## config.mk

```make
export PLATFORM = ihp-sg13g2
export DESIGN_NAME = arbitrated_egress
export DESIGN_NICKNAME = d
export VERILOG_FILES = /design/src/rtl/arbitrated_egress.sv
export SDC_FILE = /design/constraint.sdc
export NUM_CORES = 1
export LEC_CHECK = 0
export ABC_AREA = 1
export BUFFER_PORTS_ARGS = -buffer_cell sg13g2_buf_2
export CAP_MARGIN = 30
export CORE_MARGIN = 24
export CORE_UTILIZATION = 25
export CTS_BUF_LIST = sg13g2_buf_4 sg13g2_buf_8
export CTS_CLUSTER_SIZE = 7
export DETAILED_ROUTE_END_ITERATION = 8
export HOLD_SLACK_MARGIN = 0.1
export PLACE_DENSITY_LB_ADDON = 0.15
export SYNTH_ARGS = -nofsm -noshare
export SYNTH_HDL_FRONTEND = slang
export SYNTH_SLANG_ARGS = --single-unit
```

## constraint.sdc

```tcl
create_clock -name clk -period 1.9 [get_ports clk]
set_input_delay 0.095 -clock clk [delete_from_list [all_inputs] [get_ports clk]]
set_output_delay 0.095 -clock clk [all_outputs]
set_load 0.005 [all_outputs]
```

## src/rtl/arbitrated_egress.sv

```systemverilog
// Egress buffer behind the multi-FIFO arbiter: 2-entry skid, grant-to-tag, backpressure.
// Optional burst limiter enabled by defining EGRESS_FAIR_EN.
module arbitrated_egress #(
    parameter int NUM_FIFOS = 4,
    parameter int WIDTH     = 8,
    parameter int TAGWIDTH  = $clog2(NUM_FIFOS),
    parameter int MAX_BURST = 4
) (
    input  logic                 clk,
    input  logic                 rst,
    input  logic [NUM_FIFOS-1:0] gnt,
    input  logic [WIDTH-1:0]     data_in,
    output logic [NUM_FIFOS-1:0] reqs,
    output logic                 out_valid,
    input  logic                 out_ready,
    output logic [WIDTH-1:0]     out_data,
    output logic [TAGWIDTH-1:0]  out_tag,
    output logic                 err
);

    logic [1:0]           cnt;
    logic [WIDTH-1:0]     head_data, skid_data;
    logic [TAGWIDTH-1:0]  head_tag, skid_tag, wr_tag;
    logic [NUM_FIFOS-1:0] fair_mask;
    logic                 accept, onehot, masked_hit, wr, rd, bad;

    always_comb begin
        wr_tag = '0;
        for (int i = 0; i < NUM_FIFOS; i++)
            if (gnt[i]) wr_tag = TAGWIDTH'(i);
    end

    // accept depends on registered occupancy only, so reqs has no path from gnt/out_ready
    assign accept     = (cnt != 2'd2);
    assign onehot     = (|gnt) && ((gnt & (gnt - NUM_FIFOS'(1))) == '0);
    assign masked_hit = |(gnt & fair_mask);
    assign wr         = onehot & accept & ~masked_hit;
    assign bad        = (|gnt) & ~wr;
    assign rd         = out_valid & out_ready;
    assign reqs       = rst ? '0 : ({NUM_FIFOS{accept}} & ~fair_mask);
    assign out_valid  = (cnt != 2'd0);
    assign out_data   = head_data;
    assign out_tag    = head_tag;

    always_ff @(posedge clk) begin
        if (rst) begin
            cnt       <= 2'd0;
            head_data <= '0;
            head_tag  <= '0;
            skid_data <= '0;
            skid_tag  <= '0;
            err       <= 1'b0;
        end else begin
            if (bad) err <= 1'b1;
            if (rd && wr) begin
                head_data <= data_in;
                head_tag  <= wr_tag;
            end else if (rd) begin
                head_data <= skid_data;
                head_tag  <= skid_tag;
                cnt       <= cnt - 2'd1;
            end else if (wr) begin
                if (cnt == 2'd0) begin
                    head_data <= data_in;
                    head_tag  <= wr_tag;
                end else begin
                    skid_data <= data_in;
                    skid_tag  <= wr_tag;
                end
                cnt <= cnt + 2'd1;
            end
        end
    end

`ifdef EGRESS_FAIR_EN
    localparam int RW = $clog2(MAX_BURST + 1);

    logic [RW-1:0]       run;
    logic [TAGWIDTH-1:0] last_tag;
    logic                limit;

    assign limit     = (run == RW'(MAX_BURST));
    assign fair_mask = limit ? (NUM_FIFOS'(1) << last_tag) : '0;

    // the masked cycle always clears run, even if another source was granted
    always_ff @(posedge clk) begin
        if (rst) begin
            run      <= '0;
            last_tag <= '0;
        end else if (limit) begin
            run <= '0;
            if (wr) last_tag <= wr_tag;
        end else if (wr) begin
            if (wr_tag == last_tag) begin
                run <= run + RW'(1);
            end else begin
                last_tag <= wr_tag;
                run      <= RW'(1);
            end
        end
    end
`else
    assign fair_mask = '0;
`endif

`ifdef FORMAL
    always_ff @(posedge clk)
        if (!rst) assert (cnt <= 2'd2);

    assert property (@(posedge clk) disable iff (rst)
        (out_valid && !out_ready) |=> ($stable(out_data) && $stable(out_tag)));

    assume property (@(posedge clk)
        ((gnt & ~reqs) == '0) && $onehot0(gnt));

    assert property (@(posedge clk) disable iff (rst) !err);
`endif

endmodule

```

==> summary.md, run 1 <==
| Metric | Value |
|---|---|
| Initial DRC Count | `just over 40` |
| LEAKAGE | `413 nW` |
| Worst path cell trace | `nor2b_1 -> nor2_1 -> nand2_2 -> nor2b_2 -> inv_2 -> buf_1 -> nor2_1 -> nor3_2` |
| Avg Cell Area, Syn | `14.2 sq um` |
| Cell taking the most area after synthesis | `dfrbpq_1` |
| Post-DR wirelength/cell | `~22 um` |
| Worst setup EP type | `flop` |
| Clk sink count | `23` |
| Status | `complete, no violations` |
| Critical Path AT | `about 1.4 ns` |
| Cells after Synth | `177` |
| Required @ worst endpoint | `1.97 ns` |
| # setup viols final | `0` |
| Critical path fanouts, max | `7` |
| Io pins | `31` |
| Slew headroom | `89.8%` |
| Worst-path clk slew | `0.05 ns` |
| Part of the cycle the worst path needs | `67.8%` |
| Row count | `25` |
| Delay-heaviest family, CP | `simple AND/OR/NAND/NOR gates` |
| WS Path Type | `reg -> reg` |
| Die span in y | `approximately 150 um` |
| Flip-flop and latch area | `1130 sq um` |
| Diodes inserted | `0` |
| Cts hold-fix bufs | `0` |
| DR WL Metal4 | `0 um` |
| Least-Margin Pin Slew | `0.255 ns` |
| Seq cells post-synth | `23` |
| Largest net degree at the start of global routing | `9` |
| Worst setup SP type | `flop` |
| Clk buf depth | `2` |
| Filler Cell Count | `643` |
| Setup_tns | `0 ns` |
| Layout Nets | `250` |
| RSZ-0062 raised after global routing | `no` |
| Slowest-stage cell, CP | `dfrbpq_1` |
| Sequential cell area fraction in the yosys report | `44.8%` |
| DRC viols | `0` |
| Post-CTS sizing | `0` |
| WP buf/inv | `2` |
| Total track usage | `3.38%` |
| Vias in the first global route | `1,298` |
| Metal2 WL | `2830 um` |
| Core ar. | `between 9000 and 10,000 sq um` |
| Power per cell area | `459 nW/um^2` |
| Initial Util | `a little over a quarter` |
| Port Buf Inserts | `30` |
| Hold crit path type | `in -> reg` |
| Highest clock rate | `just under 800 MHz` |
| Max-fanout violation count | `0` |
| Yosys warning count | `1` |
| Count of cell types in the netlist | `22` |
| CTS Buf Count | `5` |
| Final Hold Viols | `0` |
| Worst-Skew Late Latency | `0.19 ns` |
| Die ar. | `around 22,000 sq um` |
| Share of layout cells above drive strength 1 | `22.6%` |
| First-pass GRT wire length | `8030 um` |
| Worst-case vdd ir drop | `2.04 mV` |
| Gpl congestion | `approximately 0.48` |
| Vias per Instance | `approximately 5.0` |
| Post-CTS Setup Bufs | `0` |
| Via count | `1,163` |
| Final min period | `between 1 and 1.5 ns` |
| H-tree depth | `2` |
| Tapcell count | `0` |
| Dominant cells by area after synthesis | `dfrbpq_1 (45%), nand2_1 (11%), nor2_1 (10%)` |
| Mapped Area | `2510 sq um` |
| Worst path most repeated cell | `nor2_1` |
| Area share of the largest cell type after synthesis | `44.8%` |
| Clk_skew | `about 0.008 ns` |
| P&R area growth vs syn | `18.0%` |
| Max stage delay on crit path | `0.23 ns` |
| DPL Wire Length | `4140 um` |
| DRT antenna net count | `0` |
| Multi-input combinational cell area | `1190 sq um` |
| Metal3 wire len | `2290 um` |
| Grt total ovfl | `0` |
| Die Wd | `148 um` |
| Leading cell type in the layout, fill and taps excluded | `nand2_1` |
| DRT Pass-1 Iters | `2` |
| Max Transition Viols Final | `0` |
| CTS root buf | `buf_4` |
| Drt total wl | `5110 um` |
| CTS tree | `done` |
| Total power | `1.36 mW` |
| MaxCap Viol Count | `0` |
| Most frequent cells in the layout | `nand2_1 (37), nor2_1 (36), buf_2 (30), dfrbpq_1 (23), tiehi (23)` |
| Initial antenna violation count | `0` |
-- final timing paths --
kind | from | cells past startpoint | endpoint | slack (ns)
min reg2reg | err$_SDFFE_PP0P_ | 2 | err$_SDFFE_PP0P_ | 0.32
max | cnt[0]$_SDFFE_PP0P_ | 8 | skid_data[3]$_SDFFE_PP0P_ | 0.61
min | data_in[2] | 3 | skid_data[2]$_SDFFE_PP0P_ | 0.11
max reg2reg | cnt[0]$_SDFFE_PP0P_ | 8 | skid_data[3]$_SDFFE_PP0P_ | 0.61
-- stage by stage --
| step | worst slack [ns] | instances | cell area (sq um) | util (%) | hold slack (ns) |
|---|---|---|---|---|---|
| after floorplan | 0.983 | 199 | 2670 | - | 0.151 |
| after global placement | 0.603 | 228 | 2890 | 30.6 | 0.293 |
| after detailed placement | 0.620 | 228 | 2890 | 30.6 | 0.288 |
| after CTS | 0.598 | 234 | 2970 | 31.5 | 0.100 |
| after global routing | 0.418 | 234 | 2970 | 31.5 | 0.107 |
| final | 0.613 | 234 | 2970 | 31.5 | 0.108 |
-- power by group --
part | internal [mW] | total, mW | switching, mW
clock network | 0.0989 | 0.214 | 0.115
logic | 0.167 | 0.356 | 0.189
registers | 0.764 | 0.793 | 0.0291
total | 1.03 | 1.36 | 0.333
-- metal layers --
layer	vias up	track usage, %	share of wire [%]
Metal1	669	-	-
Metal2	494	8.31	55
Metal3	0	5.52	45
Metal4	0	0	0
Metal5	-	0	0
-- registers in the layout, summed over array words and instances (netlist names) --
register	count
skid_data	8
cnt	2
out_data	8
out_tag	2
skid_tag	2
err	1
-- synthesized netlist by cell type --
library cell  count
nand2_1          37
buf_8             2
dfrbpq_1         23
nor2_1           36
xor2_1            1
nor2b_2           1
a21o_1            1
nor2_2            2
inv_1            10
buf_1             6
nand3b_1         10
a22oi_1           1
inv_2             1
nor2b_1          10
nand2_2           4
o21ai_1           1
buf_2             1
buf_4             2
nor3_2           10
tiehi             1
nand3_1          14
a21oi_1           3
-- worst reg2reg max path, delay by kind of cell (launching register included) --
kind | cells | stage delay, ns
flip-flops | 1 | 0.23
buffers and inverters | 2 | 0.23
AND/OR/NAND/NOR | 6 | 0.70
-- area by class of cell --
cell class              instances  share of cell area, %
multi-input cells             131                   40.1
flip-flops and latches         23                   38.0
repair buffers                 40                   11.6
tie cells                      23                   5.62
clock buffers                   5                   2.44
inverters                      11                   2.08
clock inverters                 1                  0.183
-- kinds of logic after synthesis --
family          after synthesis  share of synthesized area [%]
simple gates                124                           44.4
flops                        23                           44.8
buf+inv                      22                           7.58
compound gates                6                           2.38
xor+xnor                      1                          0.577
other cells                   1                          0.289
Power figures use the tool's default switching activity.
==> run 2: changes to the inputs <==
Settings changed: ABC_AREA 1 to 0.
Clock period 1.9 ns to 1.1 ns, I/O delays scaled along.
==> run 2 against run 1 <==
Net effect: sequential share of layout area decreased by 3.6 points; synthesized area increased by 0.51%; via count increased by 13%; sequential power increased by 56%; power increased by 40%; synthesized cell count decreased by 2.3%; cell area increased by 11%; clock skew decreased by 0.00099 ns; worst setup slack got worse by 0.54 ns; die area increased by 0.34%; critical endpoint is now out_data[3]$_SDFFE_PP0P_; largest power group unchanged; highest routed layer is now Metal4.
==> summary.md, run 2 <==
| Metric | Value |
|---|---|
| Die Wd | `149 um (+0.17%)` |
| Seq cells post-synth | `23 (unchanged)` |
| Vias per Instance | `5.11 (+2.9%)` |
| Die span in y | `149 um (+0.17%)` |
| Io pins | `31 (unchanged)` |
| Core ar. | `9480 sq um (+0.48%)` |
| Hold_sp | `gnt[0]` |
| Final min period | `just over 1 ns` |
| Port Buf Inserts | `30 (unchanged)` |
| Vias in the first global route | `1,389 (+7.0%)` |
| Mapped Area | `2530 sq um (+0.51%)` |
| Power per cell area | `582 nW/um^2 (+27%)` |
| Layout Nets | `273 (+9.2%)` |
| Flop pwr share | `64.5% (+6.3 points)` |
| Predominant post-synthesis flop cell | `dfrbpq_1` |
| Synth top cells by count | `dfrbpq_1 (23), inv_1 (23), nand2_1 (20)` |
| # setup viols final | `0 (unchanged)` |
| Hold crit path type | `in -> reg` |
| Cell taking the most area after synthesis | `dfrbpq_1` |
| Most frequent cells in the layout | `buf_2 (33), inv_1 (24), tiehi (23), dfrbpq_1 (22), buf_1 (22)` |
| Critical path fanouts, max | `8 (+1)` |
| Non-Filler Instances | `257 (+9.8%)` |
| Worst-path clk slew | `0.05 ns (about the same)` |
| Initial antenna violation count | `0 (unchanged)` |
| Via count | `1,314 (+13%)` |
| WHS Endpoint | `err$_SDFFE_PP0P_` |
| DRC viols | `0 (unchanged)` |
| Max Transition Viols Final | `0 (unchanged)` |
| Worst setup EP type | `flop` |
| Slew headroom | `91.9% (+2.1 points)` |
| Power share of the clock group | `18.8% (+3.1 points)` |
| CTS root buf | `buf_4` |
| Area share of the largest cell type after synthesis | `44.6% (-0.23 points)` |
| Least-Margin Pin Slew | `0.203 ns (-0.0521 ns)` |
| Diodes inserted | `0 (unchanged)` |
| Gpl congestion | `0.506 (+6.0%)` |
| Worst-Skew Late Latency | `0.20 ns (about the same)` |
| Initial Util | `26.7% (about the same)` |
| Worst setup SP type | `input pin` |
| Drt total wl | `5540 um (+8.4%)` |
| H-tree depth | `2 (unchanged)` |
| CTS Buf Count | `5 (unchanged)` |
| Hold Path Depth | `3 (unchanged)` |
| Status | `complete, no violations` |
| Avg Cell Area, Syn | `14.6 sq um (+2.8%)` |
| Worst-case vdd ir drop | `6.41 mV (+210%)` |
| Part of the cycle the worst path needs | `between 90% and 100%` |
| Sw Ratio | `19.5% (-4.9 points)` |
| Switching power | `0.374 mW (+12%)` |
| Max-fanout violation count | `0 (unchanged)` |
| DRT antenna net count | `0 (unchanged)` |
| Multi-input combinational cell area | `1110 sq um (-6.6%)` |
| Reg2reg setup slack | `0.11 ns (-0.50 ns)` |
| Clk sink count | `23 (unchanged)` |
| Sequential cell area fraction in the yosys report | `44.6% (-0.23 points)` |
| Cells after Synth | `173 (-2.3%)` |
| DR WL Metal4 | `41 um (+41 um)` |
| Total track usage | `3.62% (+0.24 points)` |
| Die ar. | `22,100 sq um (+0.34%)` |
| Setup ws final | `0.0727 ns (-0.540 ns)` |
| CTS tree | `done` |
| Dominant cells by area after synthesis | `dfrbpq_1 (45%), a221oi_1 (6.3%), a21oi_1 (5.7%)` |
| DRT Pass-1 Iters | `4 (+2)` |
| Largest net degree at the start of global routing | `9 (unchanged)` |
| LEAKAGE | `396 nW (-3.9%)` |
| P&R area growth vs syn | `30.1%` |
| DPL Wire Length | `4530 um (+9.5%)` |
| Count of cell types in the netlist | `29 (+32%)` |
| Core Util, Final | `34.7% (+3.2 points)` |
| First-pass GRT wire length | `8740 um (+8.9%)` |
| Row count | `25 (unchanged)` |
| WS Path Type | `in -> reg` |
| Metal3 wire len | `2560 um (+12%)` |
| Final Hold Viols | `0 (unchanged)` |
| Cells after DPL | `240 (+5.3%)` |
| Setup_tns | `0 ns (unchanged)` |
| Required @ worst endpoint | `1.15 ns (-0.82 ns)` |
| Tapcell count | `0 (unchanged)` |
| MaxCap Viol Count | `0 (unchanged)` |
| Yosys warning count | `1 (unchanged)` |
| Initial DRC Count | `89 (+120%)` |
| Highest clock rate | `973 MHz` |
| P_int | `1.54 mW (+50%)` |
| Flip-flop and latch area | `1130 sq um (+0.16%)` |
| Hold Slack | `0.150 ns (+0.0422 ns)` |
| Post-DR wirelength/cell | `21.6 um (-1.3%)` |
| Grt total ovfl | `0 (unchanged)` |
| Filler Cell Count | `651 (+1.2%)` |
| Share of layout cells above drive strength 1 | `19.1% (-3.6 points)` |
| RSZ-0062 raised after global routing | `no` |
| Critical Path AT | `1.08 ns (-0.28 ns)` |
| RR Startpoint | `cnt[1]$_SDFFE_PP0P_` |
| Leading cell type in the layout, fill and taps excluded | `buf_2` |
| Dpl ws | `-0.0156 ns (-0.636 ns)` |
| R2R cell count | `7 (-1)` |
| Comb power frac | `16.7% (-9.4 points)` |
| Metal2 WL | `2940 um (+4.1%)` |
| Reg2reg end | `out_data[3]$_SDFFE_PP0P_` |
| Clk buf depth | `2 (unchanged)` |
| Clk_skew | `0.00692 ns (-0.000992 ns)` |
[run 2: cell types whose count changed in the layout (fill, tap and decap cells not counted), sizes merged, moves of 4 or more]
| cell | previous run | this run |
|---|---|---|
| a21oi | 3 | 18 |
| nor2 | 38 | 12 |
| o21ai | 1 | 16 |
| nand3b | 10 | 0 |
| nand3 | 14 | 5 |
| or2 | 0 | 4 |
| inv | 12 | 25 |
| nor2b | 11 | 4 |
| buf | 45 | 62 |
| a221oi | 0 | 11 |
| nand2 | 41 | 20 |
| nand2b | 0 | 5 |
| dlygate4sd3 | 0 | 10 |
[run 2: metrics by stage]
step | area, sq um | power [mW]
floorplan | 2690 | 1.41
global placement | 3020 | 1.55
detailed placement | 3020 | 1.55
CTS | 3260 | 1.93
global route | 3290 | 2.02
finish | 3290 | 1.91
[run 2: cell families after synthesis]
kind of cell / after synthesis / share of synthesized area [%]
AOI/OAI and AO/OA: 47 / 20.0
muxes: 1 / 0.718
other: 1 / 0.287
xor gates and xnor gates: 2 / 1.15
and+or+nand+nor: 64 / 21.5
DFF: 23 / 44.6
buffers and inverters: 35 / 11.8
[run 2: power by group through the flow]
stage          Combinational, mW  Sequential, mW  Clock (mW)
2_1_floorplan              0.166            1.24           0
3_5_place_dp               0.298            1.25           0
3_3_place_gp               0.297            1.25           0
5_1_grt                    0.362            1.24       0.415
6_report                   0.320            1.24       0.359
4_1_cts                    0.321            1.23       0.375
[run 2: area by class of cell]
| type | count | area share [%] |
|---|---|---|
| Clock inverter | 1 | 0.166 |
| Timing Repair Buffer | 67 | 20.4 |
| Multi-Input combinational cell | 114 | 33.8 |
| Sequential cell | 23 | 34.3 |
| Inverter | 24 | 4.03 |
| Tie cell | 23 | 5.08 |
| Clock buffer | 5 | 2.21 |
[run 2: worst max path at each step]
stage	from	depth (start not counted)	slack [ns]	end
5_1_grt	out_ready	8	0.008	out_data[3]$_SDFFE_PP0P_
4_1_cts	cnt[0]$_SDFFE_PP0P_	6	0.005	skid_data[7]$_SDFFE_PP0P_
3_3_place_gp	gnt[3]	8	-0.03	skid_data[6]$_SDFFE_PP0P_
3_5_place_dp	gnt[3]	8	-0.02	skid_data[7]$_SDFFE_PP0P_
2_1_floorplan	cnt[1]$_SDFFE_PP0P_	6	0.10	out_tag[1]$_SDFFE_PP0P_
6_report	out_ready	8	0.07	out_data[3]$_SDFFE_PP0P_
[run 2: layer usage]
layer   up-vias  GRT usage (%)  share of wire (%)
Metal5        -              0                  0
Metal4        0              0               0.74
Metal1      745              -                  -
Metal2      563           8.53                 53
Metal3        6           6.21                 46
[run 2: timing repair]
item,CTS,global route
setup endpoints to repair,0,23
setup buffers,0,1
endpoints found under the hold margin,20,0
resized for setup,0,6
hold buffers,10,0
[run 2: critical path: stages]
cell and delay (ns):
dlygate4sd3_1 0.34, buf_2 0.09, inv_1 0.07, a221oi_1 0.15
buf_2 0.12, buf_8 0.09, o21ai_1 0.06, a221oi_1 0.09
